$ cat config.mk
export PLATFORM = ihp-sg13g2
export DESIGN_NAME = wb_port_arbiter
export DESIGN_NICKNAME = d
export VERILOG_FILES = /design/src/rtl/wb_port_arbiter.sv
export SDC_FILE = /design/constraint.sdc
export NUM_CORES = 1
export LEC_CHECK = 0
export BUFFER_PORTS_ARGS = -buffer_cell sg13g2_buf_2
export CELL_PAD_IN_SITES_DETAIL_PLACEMENT = 1
export CELL_PAD_IN_SITES_GLOBAL_PLACEMENT = 1
export CORE_AREA = 30 30 220 223
export DETAILED_ROUTE_END_ITERATION = 8
export DIE_AREA = 0 0 250 253
export GPL_ROUTABILITY_DRIVEN = 0
export HOLD_SLACK_MARGIN = 0.03
export PLACE_DENSITY = 0.87
export SYNTH_ARGS = -nofsm -noshare
export SYNTH_HDL_FRONTEND = slang
export SYNTH_SLANG_ARGS = --single-unit
$ cat constraint.sdc
create_clock -name CLK -period 1.4 [get_ports CLK]
set_input_delay 0.14 -clock CLK [delete_from_list [all_inputs] [get_ports CLK]]
set_output_delay 0.14 -clock CLK [all_outputs]
set_load 0.01 [all_outputs]
$ cat src/rtl/wb_port_arbiter.sv
// Register-file write-port arbiter: in-order pipeline writebacks take priority over a small FIFO
// of late (out-of-order) results. It also provides a starvation freeze request and a pending-write lookup.
module wb_port_arbiter #(
    parameter int DEPTH        = 4,
    parameter int STARVE_LIMIT = 8
) (
    input  logic                     CLK,
    input  logic                     RESET,
    input  logic                     wb_valid,
    input  logic [4:0]               wb_reg,
    input  logic [31:0]              wb_data,
    input  logic                     late_valid,
    output logic                     late_ready,
    input  logic [4:0]               late_reg,
    input  logic [31:0]              late_data,
    output logic                     rf_we,
    output logic [4:0]               rf_waddr,
    output logic [31:0]              rf_wdata,
    output logic                     freeze_req,
    input  logic [4:0]               busy_query_reg,
    output logic                     busy_hit,
    output logic [$clog2(DEPTH):0]   fifo_count
);
    localparam int AW = $clog2(DEPTH);
    localparam int SW = $clog2(STARVE_LIMIT + 1);
    localparam logic [AW:0] CNT_ONE = 1;

    logic          live_q [DEPTH];
    logic [4:0]    reg_q  [DEPTH];
    logic [31:0]   data_q [DEPTH];
    logic [AW-1:0] rd_ptr;
    logic [AW-1:0] wr_ptr;
    logic [AW:0]   count;
    logic [SW-1:0] starve_cnt;

    logic head_live, head_dead, wb_ok, late_acc;
    logic take_wb, take_head, pop, blocked, starve_hit, enq_live;

    // Late handshake: a result transfers on a cycle where late_valid && late_ready;
    // late_ready depends only on occupancy, never on late_valid.
    always_comb begin
        head_live  = (count != '0) && live_q[rd_ptr];
        head_dead  = (count != '0) && !live_q[rd_ptr];
        wb_ok      = wb_valid && (wb_reg != 5'd0);
        late_ready = (count < (AW+1)'(DEPTH));
        late_acc   = late_valid && late_ready;
        take_wb    = 1'b0;
        take_head  = 1'b0;
        // A dead head is discarded without using the port, so the pipeline may still write.
        if (head_dead) begin
            take_wb = wb_ok && !freeze_req;
        end else if (freeze_req) begin
            take_head = head_live;
        end else if (wb_ok) begin
            take_wb = 1'b1;
        end else begin
            take_head = head_live;
        end
        pop        = head_dead || take_head;
        blocked    = head_live && !take_head;
        starve_hit = blocked && (starve_cnt == SW'(STARVE_LIMIT - 1));
        // The pipeline write is younger in program order, so a same-cycle late result to that reg is stale.
        enq_live   = (late_reg != 5'd0) && !(take_wb && (late_reg == wb_reg));
    end

    always_comb begin
        busy_hit = 1'b0;
        for (int i = 0; i < DEPTH; i++) begin
            if (live_q[i] && (reg_q[i] == busy_query_reg)) busy_hit = 1'b1;
        end
    end

    assign fifo_count = count;

    always_ff @(posedge CLK or negedge RESET) begin
        if (!RESET) begin
            for (int i = 0; i < DEPTH; i++) begin
                live_q[i] <= 1'b0;
                reg_q[i]  <= '0;
                data_q[i] <= '0;
            end
            rd_ptr     <= '0;
            wr_ptr     <= '0;
            count      <= '0;
            starve_cnt <= '0;
            freeze_req <= 1'b0;
            rf_we      <= 1'b0;
            rf_waddr   <= '0;
            rf_wdata   <= '0;
        end else begin
            if (take_wb) begin
                for (int i = 0; i < DEPTH; i++) begin
                    if (reg_q[i] == wb_reg) live_q[i] <= 1'b0;
                end
            end
            // Freed slots are marked dead so busy_hit needs no occupancy check.
            if (pop) begin
                live_q[rd_ptr] <= 1'b0;
                rd_ptr         <= rd_ptr + 1'b1;
            end
            if (late_acc) begin
                live_q[wr_ptr] <= enq_live;
                reg_q[wr_ptr]  <= late_reg;
                data_q[wr_ptr] <= late_data;
                wr_ptr         <= wr_ptr + 1'b1;
            end
            if (late_acc && !pop) count <= count + CNT_ONE;
            else if (!late_acc && pop) count <= count - CNT_ONE;

            if (!blocked) starve_cnt <= '0;
            else if (starve_cnt != SW'(STARVE_LIMIT)) starve_cnt <= starve_cnt + 1'b1;
            freeze_req <= starve_hit;

            rf_we <= take_wb || take_head;
            if (take_wb) begin
                rf_waddr <= wb_reg;
                rf_wdata <= wb_data;
            end else if (take_head) begin
                rf_waddr <= reg_q[rd_ptr];
                rf_wdata <= data_q[rd_ptr];
            end
        end
    end
endmodule

==> metrics.txt, run 1 <==
# TYPE chip_impl_metric gauge
chip_impl_info{name="synth_top_cells_by_count",value="mux2_1 (213), dfrbpq_1 (202), mux4_1 (38)"} 1
chip_impl_metric{name="flow.area_growth_from_synthesis",unit="%"} 16.5
chip_impl_metric{name="antenna_found_initial",unit=""} 0
chip_impl_metric{name="grt.overflow.total",unit=""} 0
chip_impl_metric{name="routed-via-count",unit=""} 6041
chip_impl_metric{name="antennaDiodeCount",unit=""} 0
chip_impl_metric{name="dr.first_iter.drc_count",unit=""} 239
chip_impl_info{name="yosysTopAreaCell",value="dfrbpq_1"} 1
chip_impl_metric{name="synth.ff_latch_count",unit=""} 202
chip_impl_metric{name="crit_arrival",unit="ps"} 1180
chip_impl_info{name="ys_dominant_reg_cell",value="dfrbpq_1"} 1
chip_impl_metric{name="max_slew.worst_pin.slew",unit="ps"} 280
chip_impl_metric{name="layout.filler_cells",unit=""} 1957
chip_impl_metric{name="p_int",unit="mW"} 19.5
chip_impl_metric{name="chipWidth",unit="um"} 250
chip_impl_info{name="reg2reg_from",value="rd_ptr[1]"} 1
chip_impl_metric{name="power.density_cell_area",unit="nW/um2"} 1220
chip_impl_metric{name="design.core.area",unit="um2"} 35800
chip_impl_info{name="hold_path.class",value="primary input to flip-flop"} 1
chip_impl_metric{name="cap_viol_max_count",unit=""} 0
chip_impl_metric{name="wl_per_cell",unit="um"} 42.4
chip_impl_info{name="critPathLaunch",value="reg_q[10]"} 1
chip_impl_metric{name="synth_seq_area_share",unit="%"} 55.6
chip_impl_info{name="synthMostInstantiatedCell",value="mux2_1"} 1
chip_impl_metric{name="number_of_port_buffers",unit=""} 126
chip_impl_metric{name="ir_drop",unit="uV"} 15600
chip_impl_metric{name="avgSynthCellArea",unit="um2"} 27.0
chip_impl_metric{name="clock_latency_on_the_worst_skew_pair",unit="ps"} 300
chip_impl_metric{name="seq_power_share",unit="%"} 51.3
chip_impl_metric{name="register_area",unit="um2"} 9900
chip_impl_metric{name="multi_input_comb_area",unit="um2"} 7080
chip_impl_metric{name="timing.final.max_slew_violations",unit=""} 0
chip_impl_metric{name="grt_pass1_wl",unit="mm"} 55.5
chip_impl_metric{name="synth_top_area_share",unit="%"} 55.6
chip_impl_metric{name="i_o_pin_cnt",unit=""} 127
chip_impl_metric{name="timing.slew.headroom",unit="%"} 88.8
chip_impl_metric{name="hold_viol_final",unit=""} 0
chip_impl_metric{name="viasPerCell",unit=""} 6.84
chip_impl_metric{name="leakage",unit="nW"} 1040
chip_impl_metric{name="power_frac_comb",unit="%"} 29.2
chip_impl_metric{name="synthCells",unit=""} 660
chip_impl_metric{name="fp-row-count",unit=""} 50
chip_impl_metric{name="nNetsFinal",unit=""} 965
chip_impl_metric{name="finish.utilization",unit="%"} 57.8
chip_impl_metric{name="cts_sinks",unit=""} 202
chip_impl_info{name="rsz0062_at_grt",value="no"} 1
chip_impl_metric{name="setup_viol_count_final",unit=""} 0
chip_impl_metric{name="ant_nets",unit=""} 0
chip_impl_metric{name="drive_gt1_share",unit="%"} 25.5
chip_impl_metric{name="max-clock-path-buffers",unit=""} 3
chip_impl_metric{name="syn_nets",unit=""} 743
chip_impl_info{name="setup.worst_path.end",value="busy_hit"} 1
chip_impl_metric{name="cts_made_buffers",unit=""} 31
chip_impl_metric{name="clock_pin_slew_worst_setup_and_hold_paths",unit="ps"} 30
chip_impl_metric{name="n_tap_cell",unit=""} 0
chip_impl_metric{name="worstRegToRegCells",unit=""} 5
chip_impl_metric{name="drc_errors",unit=""} 0
chip_impl_info{name="type_of_the_setup_path_with_the_least_slack",value="flip-flop to output port"} 1
chip_impl_metric{name="switching_share",unit="%"} 22.9
chip_impl_metric{name="achievable-frequency",unit="GHz"} 0.758
chip_impl_metric{name="setup_slack",unit="ps"} 80.1
chip_impl_metric{name="pre_cts_ws",unit="ps"} 9.97
chip_impl_metric{name="final.setup.tns",unit="ps"} 0
chip_impl_metric{name="grt_start_max_net_pins",unit=""} 9
chip_impl_info{name="synth_top_cells_by_area",value="dfrbpq_1 (56%), mux2_1 (22%), mux4_1 (8.1%)"} 1
chip_impl_metric{name="globalRouteTotalUtil",unit="%"} 7.65
chip_impl_metric{name="synthesis.yosys.warnings",unit=""} 1
chip_impl_metric{name="skew",unit="ps"} 9.79
chip_impl_metric{name="chipHeight",unit="um"} 253
chip_impl_info{name="cts_root_buf",value="buf_8"} 1
chip_impl_metric{name="effective_utilization_at_floorplan",unit="%"} 49.6
chip_impl_metric{name="worst_ep_required_time",unit="ps"} 1260
chip_impl_info{name="cp-start-kind",value="flip-flop"} 1
chip_impl_metric{name="cts.htree.levels",unit=""} 2
chip_impl_metric{name="first_global_vias",unit=""} 6909
chip_impl_metric{name="min_period",unit="ps"} 1320
chip_impl_metric{name="total_power",unit="mW"} 25.3
chip_impl_info{name="rr_endpoint",value="rf_wdata[29]"} 1
chip_impl_metric{name="floorplan.die_area",unit="um2"} 63300
chip_impl_metric{name="postRouteWirelength",unit="mm"} 37.5
chip_impl_metric{name="crit_path_max_fanout",unit=""} 4
chip_impl_metric{name="hpwlAfterDp",unit="mm"} 28.5
chip_impl_metric{name="syn_area",unit="um2"} 17800
chip_impl_metric{name="netlist_cell_types",unit=""} 31
chip_impl_metric{name="share_clk_of_total_power",unit="%"} 19.5
chip_impl_metric{name="drv_fanout",unit=""} 0
chip_impl_info{name="outcome",value="finished, final reports clean"} 1
chip_impl_info{name="capturing_element_type_of_the_critical_path",value="output port"} 1
chip_impl_metric{name="finalCritPeriodShare",unit="%"} 94.3
chip_impl_info{name="tritoncts",value="built"} 1
chip_impl_metric{name="setup.reg_to_reg.worst_slack",unit="ps"} 100
chip_impl_metric{name="fin_worst_hold_slack",unit="ps"} 53.5
chip_impl_metric{name="detailedRoute.firstPassIterationCount",unit=""} 4
chip_impl_metric{name="switching_power",unit="mW"} 5.80
-- critical path: stages (launching register included) --
cell	delay [ps]
dfrbpq_1	240
xor2_1	210
nor4_2	70
nand3_1	50
nand4_1	170
buf_2	140
-- power groups by stage --
stage / registers, mW / clock network (mW) / logic, mW
floorplan: 12.7 / 0 / 5.59
global placement: 12.8 / 0 / 7.00
detailed placement: 13.0 / 0 / 7.25
CTS: 13.0 / 4.96 / 7.37
global route: 13.2 / 5.17 / 7.95
finish: 13.0 / 4.94 / 7.39
-- metrics by stage --
step / std cells / cell area, um2
2_1_floorplan: 660 / 17800
3_3_place_gp: 842 / 19100
3_5_place_dp: 842 / 19100
4_1_cts: 876 / 20600
5_1_grt: 883 / 20700
6_report: 883 / 20700
-- flip-flops by register name, indices dropped and copies added, names as in the netlist --
signal      count
freeze_req      1
starve_cnt      4
rf_waddr        5
rf_we           1
rf_wdata       32
fifo_count      3
data_q        128
reg_q          20
live_q          4
rd_ptr          2
wr_ptr          2
-- cells in the final DEF (no fill, tap or decap), types with 12 or more instances in the layout --
cell type | netlist | routed
buf_8 | 10 | 13
buf_1 | 10 | 58
buf_2 | 12 | 160
buf_16 | 4 | 29
mux2_1 | 213 | 213
xnor2_1 | 25 | 25
mux4_1 | 38 | 38
nand3_1 | 12 | 12
dfrbpq_1 | 202 | 201
xor2_1 | 28 | 28
-- kinds of logic (layout without fill, tap and decap cells) --
family | count (synthesis) | in the layout | share of synthesized area, %
AO/OA/AOI/OAI | 26 | 26 | 1.61
flip-flops | 202 | 202 | 55.6
XOR/XNOR | 53 | 53 | 4.32
buffers and inverters | 58 | 281 | 4.80
multiplexers | 251 | 251 | 29.9
AND/OR/NAND/NOR | 70 | 70 | 3.77
-- how the worst min path moves through the flow --
| stage | endpoint | start | depth (start not counted) |
|---|---|---|---|
| 3_3_place_gp | freeze_req | starve_cnt[3] | 1 |
| 6_report | data_q[9] | late_data[9] | 2 |
| 4_1_cts | data_q[25] | late_data[25] | 2 |
| 2_1_floorplan | data_q[0] | RESET | 0 |
| 5_1_grt | data_q[9] | late_data[9] | 2 |
| 3_5_place_dp | freeze_req | starve_cnt[3] | 1 |
-- per-layer routing --
layer,wire length (um),up-vias,GRT usage [%]
Metal5,0,-,0
Metal4,476,0,0.0606
Metal3,16000,61,11.7
Metal2,21000,2933,19.6
Metal1,-,3047,-
-- final cells by class --
type,count,area share [%]
flip-flops and latches,202,47.8
multi-input cells,400,34.2
inverters,7,0.184
clock buffers,34,6.92
repair buffers,240,11.0
-- what timing repair did --
action                                 CTS  global route
hold buffers                             0             4
setup buffers                            0             3
gates cloned                             0             0
gates resized for setup                  2             8
setup endpoints to repair                2            16
pin swaps                                0             3
endpoints found under the hold margin    0             4
Note: power is estimated with default switching activity, not from simulation.
==> run 2: changes to the inputs <==
Settings changed: ABC_CLOCK_PERIOD_IN_PS set to 1400, CORE_AREA 30 30 220 223 to 30 30 242 245, DIE_AREA 0 0 250 253 to 0 0 272 275, PLACE_DENSITY 0.87 to 0.73.
==> run 2 against run 1 <==
Against the previous run:
- clock-buffer cell count is the same
- total power shrank 1.0%
- global-route usage shrank 1.5 points
- clock power is essentially flat
- critical path depth is the same
- non-clock buffer count shrank 1
- critical endpoint unchanged
- clock skew shrank 1.7 ps
- worst setup slack gained 11 ps
==> metrics.txt, run 2 (same netlist as run 1, synthesis figures left out) <==
# TYPE chip_impl_metric gauge
chip_impl_metric{name="clock_pin_slew_worst_setup_and_hold_paths",unit="ps"} 30
chip_impl_metric{name="fp-row-count",unit=""} 56
chip_impl_info{name="capturing_element_type_of_the_critical_path",value="output port"} 1
chip_impl_metric{name="setup_viol_count_final",unit=""} 0
chip_impl_metric{name="effective_utilization_at_floorplan",unit="%"} 39.7
chip_impl_metric{name="first_global_vias",unit=""} 6601
chip_impl_metric{name="hold_viol_final",unit=""} 0
chip_impl_metric{name="drv_fanout",unit=""} 0
chip_impl_metric{name="power_frac_comb",unit="%"} 28.7
chip_impl_metric{name="timing.final.max_slew_violations",unit=""} 0
chip_impl_metric{name="detailedRoute.firstPassIterationCount",unit=""} 5
chip_impl_info{name="cp-start-kind",value="flip-flop"} 1
chip_impl_metric{name="routed-via-count",unit=""} 5786
chip_impl_metric{name="worstRegToRegCells",unit=""} 5
chip_impl_info{name="final_cell_mix",value="mux2_1 (213), dfrbpq_1 (202), buf_2 (158)"} 1
chip_impl_metric{name="power.density_cell_area",unit="nW/um2"} 1210
chip_impl_metric{name="final.setup.tns",unit="ps"} 0
chip_impl_metric{name="share_clk_of_total_power",unit="%"} 19.8
chip_impl_metric{name="max-clock-path-buffers",unit=""} 3
chip_impl_metric{name="design.core.area",unit="um2"} 44800
chip_impl_metric{name="viasPerCell",unit=""} 6.56
chip_impl_metric{name="finalCritPeriodShare",unit="%"} 93.5
chip_impl_metric{name="achievable-frequency",unit="GHz"} 0.764
chip_impl_metric{name="number_of_port_buffers",unit=""} 126
chip_impl_metric{name="worst_ep_required_time",unit="ps"} 1260
chip_impl_metric{name="crit_arrival",unit="ps"} 1170
chip_impl_info{name="tritoncts",value="built"} 1
chip_impl_metric{name="switching_share",unit="%"} 22.1
chip_impl_metric{name="ant_nets",unit=""} 0
chip_impl_metric{name="max_slew.worst_pin.slew",unit="ps"} 308
chip_impl_metric{name="layout.filler_cells",unit=""} 2699
chip_impl_metric{name="cap_viol_max_count",unit=""} 0
chip_impl_metric{name="floorplan.die_area",unit="um2"} 74800
chip_impl_info{name="worstHoldEndpoint",value="data_q[32]"} 1
chip_impl_info{name="max_flop_register",value="data_q"} 1
chip_impl_metric{name="switching_power",unit="mW"} 5.53
chip_impl_info{name="type_of_the_setup_path_with_the_least_slack",value="flip-flop to output port"} 1
chip_impl_info{name="hold_path.class",value="primary input to flip-flop"} 1
chip_impl_metric{name="grt_start_max_net_pins",unit=""} 9
chip_impl_metric{name="ir_drop",unit="uV"} 10900
chip_impl_metric{name="antennaDiodeCount",unit=""} 0
chip_impl_metric{name="seq_power_share",unit="%"} 51.5
chip_impl_metric{name="cts.htree.levels",unit=""} 2
chip_impl_metric{name="cts_sinks",unit=""} 202
chip_impl_metric{name="wl_per_cell",unit="um"} 40.4
chip_impl_metric{name="drc_errors",unit=""} 0
chip_impl_metric{name="cts_made_buffers",unit=""} 31
chip_impl_metric{name="total_power",unit="mW"} 25.1
chip_impl_metric{name="antenna_found_initial",unit=""} 0
chip_impl_metric{name="drive_gt1_share",unit="%"} 25.2
chip_impl_info{name="cts_root_buf",value="buf_8"} 1
chip_impl_info{name="reg2reg_from",value="freeze_req"} 1
chip_impl_metric{name="grt_pass1_wl",unit="mm"} 52.3
chip_impl_metric{name="p_int",unit="mW"} 19.5
chip_impl_info{name="rr_endpoint",value="live_q[1]"} 1
chip_impl_info{name="largest_registers",value="data_q: 128 flops, rf_wdata: 32 flops, reg_q: 20 flops"} 1
chip_impl_info{name="outcome",value="finished, final reports clean"} 1
chip_impl_metric{name="nNetsFinal",unit=""} 964
chip_impl_metric{name="chipWidth",unit="um"} 272
chip_impl_info{name="layout.cells.most_common",value="mux2_1"} 1
chip_impl_metric{name="postRouteWirelength",unit="mm"} 35.6
chip_impl_metric{name="largest_reg_flops",unit=""} 128
chip_impl_metric{name="chipHeight",unit="um"} 275
chip_impl_metric{name="setup.reg_to_reg.worst_slack",unit="ps"} 120
chip_impl_metric{name="dr.first_iter.drc_count",unit=""} 239
chip_impl_metric{name="globalRouteTotalUtil",unit="%"} 6.13
chip_impl_metric{name="crit_path_max_fanout",unit=""} 4
chip_impl_metric{name="flow.area_growth_from_synthesis",unit="%"} 16.5
chip_impl_metric{name="i_o_pin_cnt",unit=""} 127
chip_impl_metric{name="min_period",unit="ps"} 1310
chip_impl_metric{name="clock_latency_on_the_worst_skew_pair",unit="ps"} 300
chip_impl_metric{name="n_tap_cell",unit=""} 0
chip_impl_metric{name="hpwlAfterDp",unit="mm"} 27.2
chip_impl_metric{name="leakage",unit="nW"} 1600
chip_impl_metric{name="grt.overflow.total",unit=""} 0
chip_impl_metric{name="skew",unit="ps"} 8.07
chip_impl_info{name="min_from",value="late_data[0]"} 1
chip_impl_metric{name="timing.slew.headroom",unit="%"} 87.7
chip_impl_metric{name="hold-path-cell-count",unit=""} 2
run 2: changes by cell type in the layout (fill, tap and decap cells not counted), moves of 2 or more:
cell | before | now
nor4_1 | 1 | 3
nor4_2 | 5 | 3
buf_2 | 160 | 158
dlygate4sd3_1 | 4 | 6
run 2: cell type report:
type / instances / area, um2 / area share, %
Sequential cell: 202 / 9900 / 47.8
Clock buffer: 34 / 1430 / 6.92
Inverter: 7 / 38.1 / 0.184
Timing Repair Buffer: 239 / 2280 / 11.0
Multi-Input combinational cell: 400 / 7070 / 34.1
run 2: through the flow:
| stage | hold WS [ps] | util [%] | setup slack [ps] | instance area [um2] | cells |
|---|---|---|---|---|---|
| finish | 58.6 | 46.2 | 90.9 | 20700 | 882 |
| global route | 30.4 | 46.2 | -20.7 | 20700 | 882 |
| CTS | 30.7 | 46.1 | 42.8 | 20600 | 879 |
| detailed placement | 257 | 42.7 | 78.1 | 19200 | 842 |
| global placement | 254 | 42.7 | 108 | 19200 | 842 |
| floorplan | 236 | - | 234 | 17800 | 660 |
run 2: power groups by stage:
stage,Sequential [mW],Clock [mW],Combinational [mW]
2_1_floorplan,12.7,0,5.59
3_3_place_gp,12.9,0,7.09
3_5_place_dp,13.0,0,7.21
4_1_cts,12.9,5.02,7.27
5_1_grt,13.2,5.20,7.75
6_report,12.9,4.96,7.19
run 2: how the worst max path moves through the flow:
stage	from	endpoint	slack (ps)	cells past startpoint
final	reg_q[19]	busy_hit	90	5
after global routing	reg_q[16]	busy_hit	-20	5
after CTS	reg_q[10]	busy_hit	40	5
after detailed placement	fifo_count[2]	data_q[83]	80	5
after global placement	fifo_count[2]	data_q[80]	110	5
after floorplan	rd_ptr[0]	rf_wdata[10]	230	8
run 2: timing repair:
item | 4_1_cts | 5_1_grt
hold endpoints to repair | 7 | 3
setup buffers | 0 | 0
resized for setup | 0 | 5
hold buffers | 3 | 3
setup endpoints to repair | 0 | 25
run 2: critical path, stage by stage (launching register included):
cell and delay (ps):
dfrbpq_1 220, xor2_1 120, nor4_1 200, nand3_1 120
nand4_1 100, buf_2 110
run 2: routing by layer:
metal	up-vias	wire, um	global-route usage (%)
Metal1	3047	-	-
Metal2	2718	19000	14.6
Metal5	-	2	0
Metal4	2	219	0
Metal3	19	16400	10.3
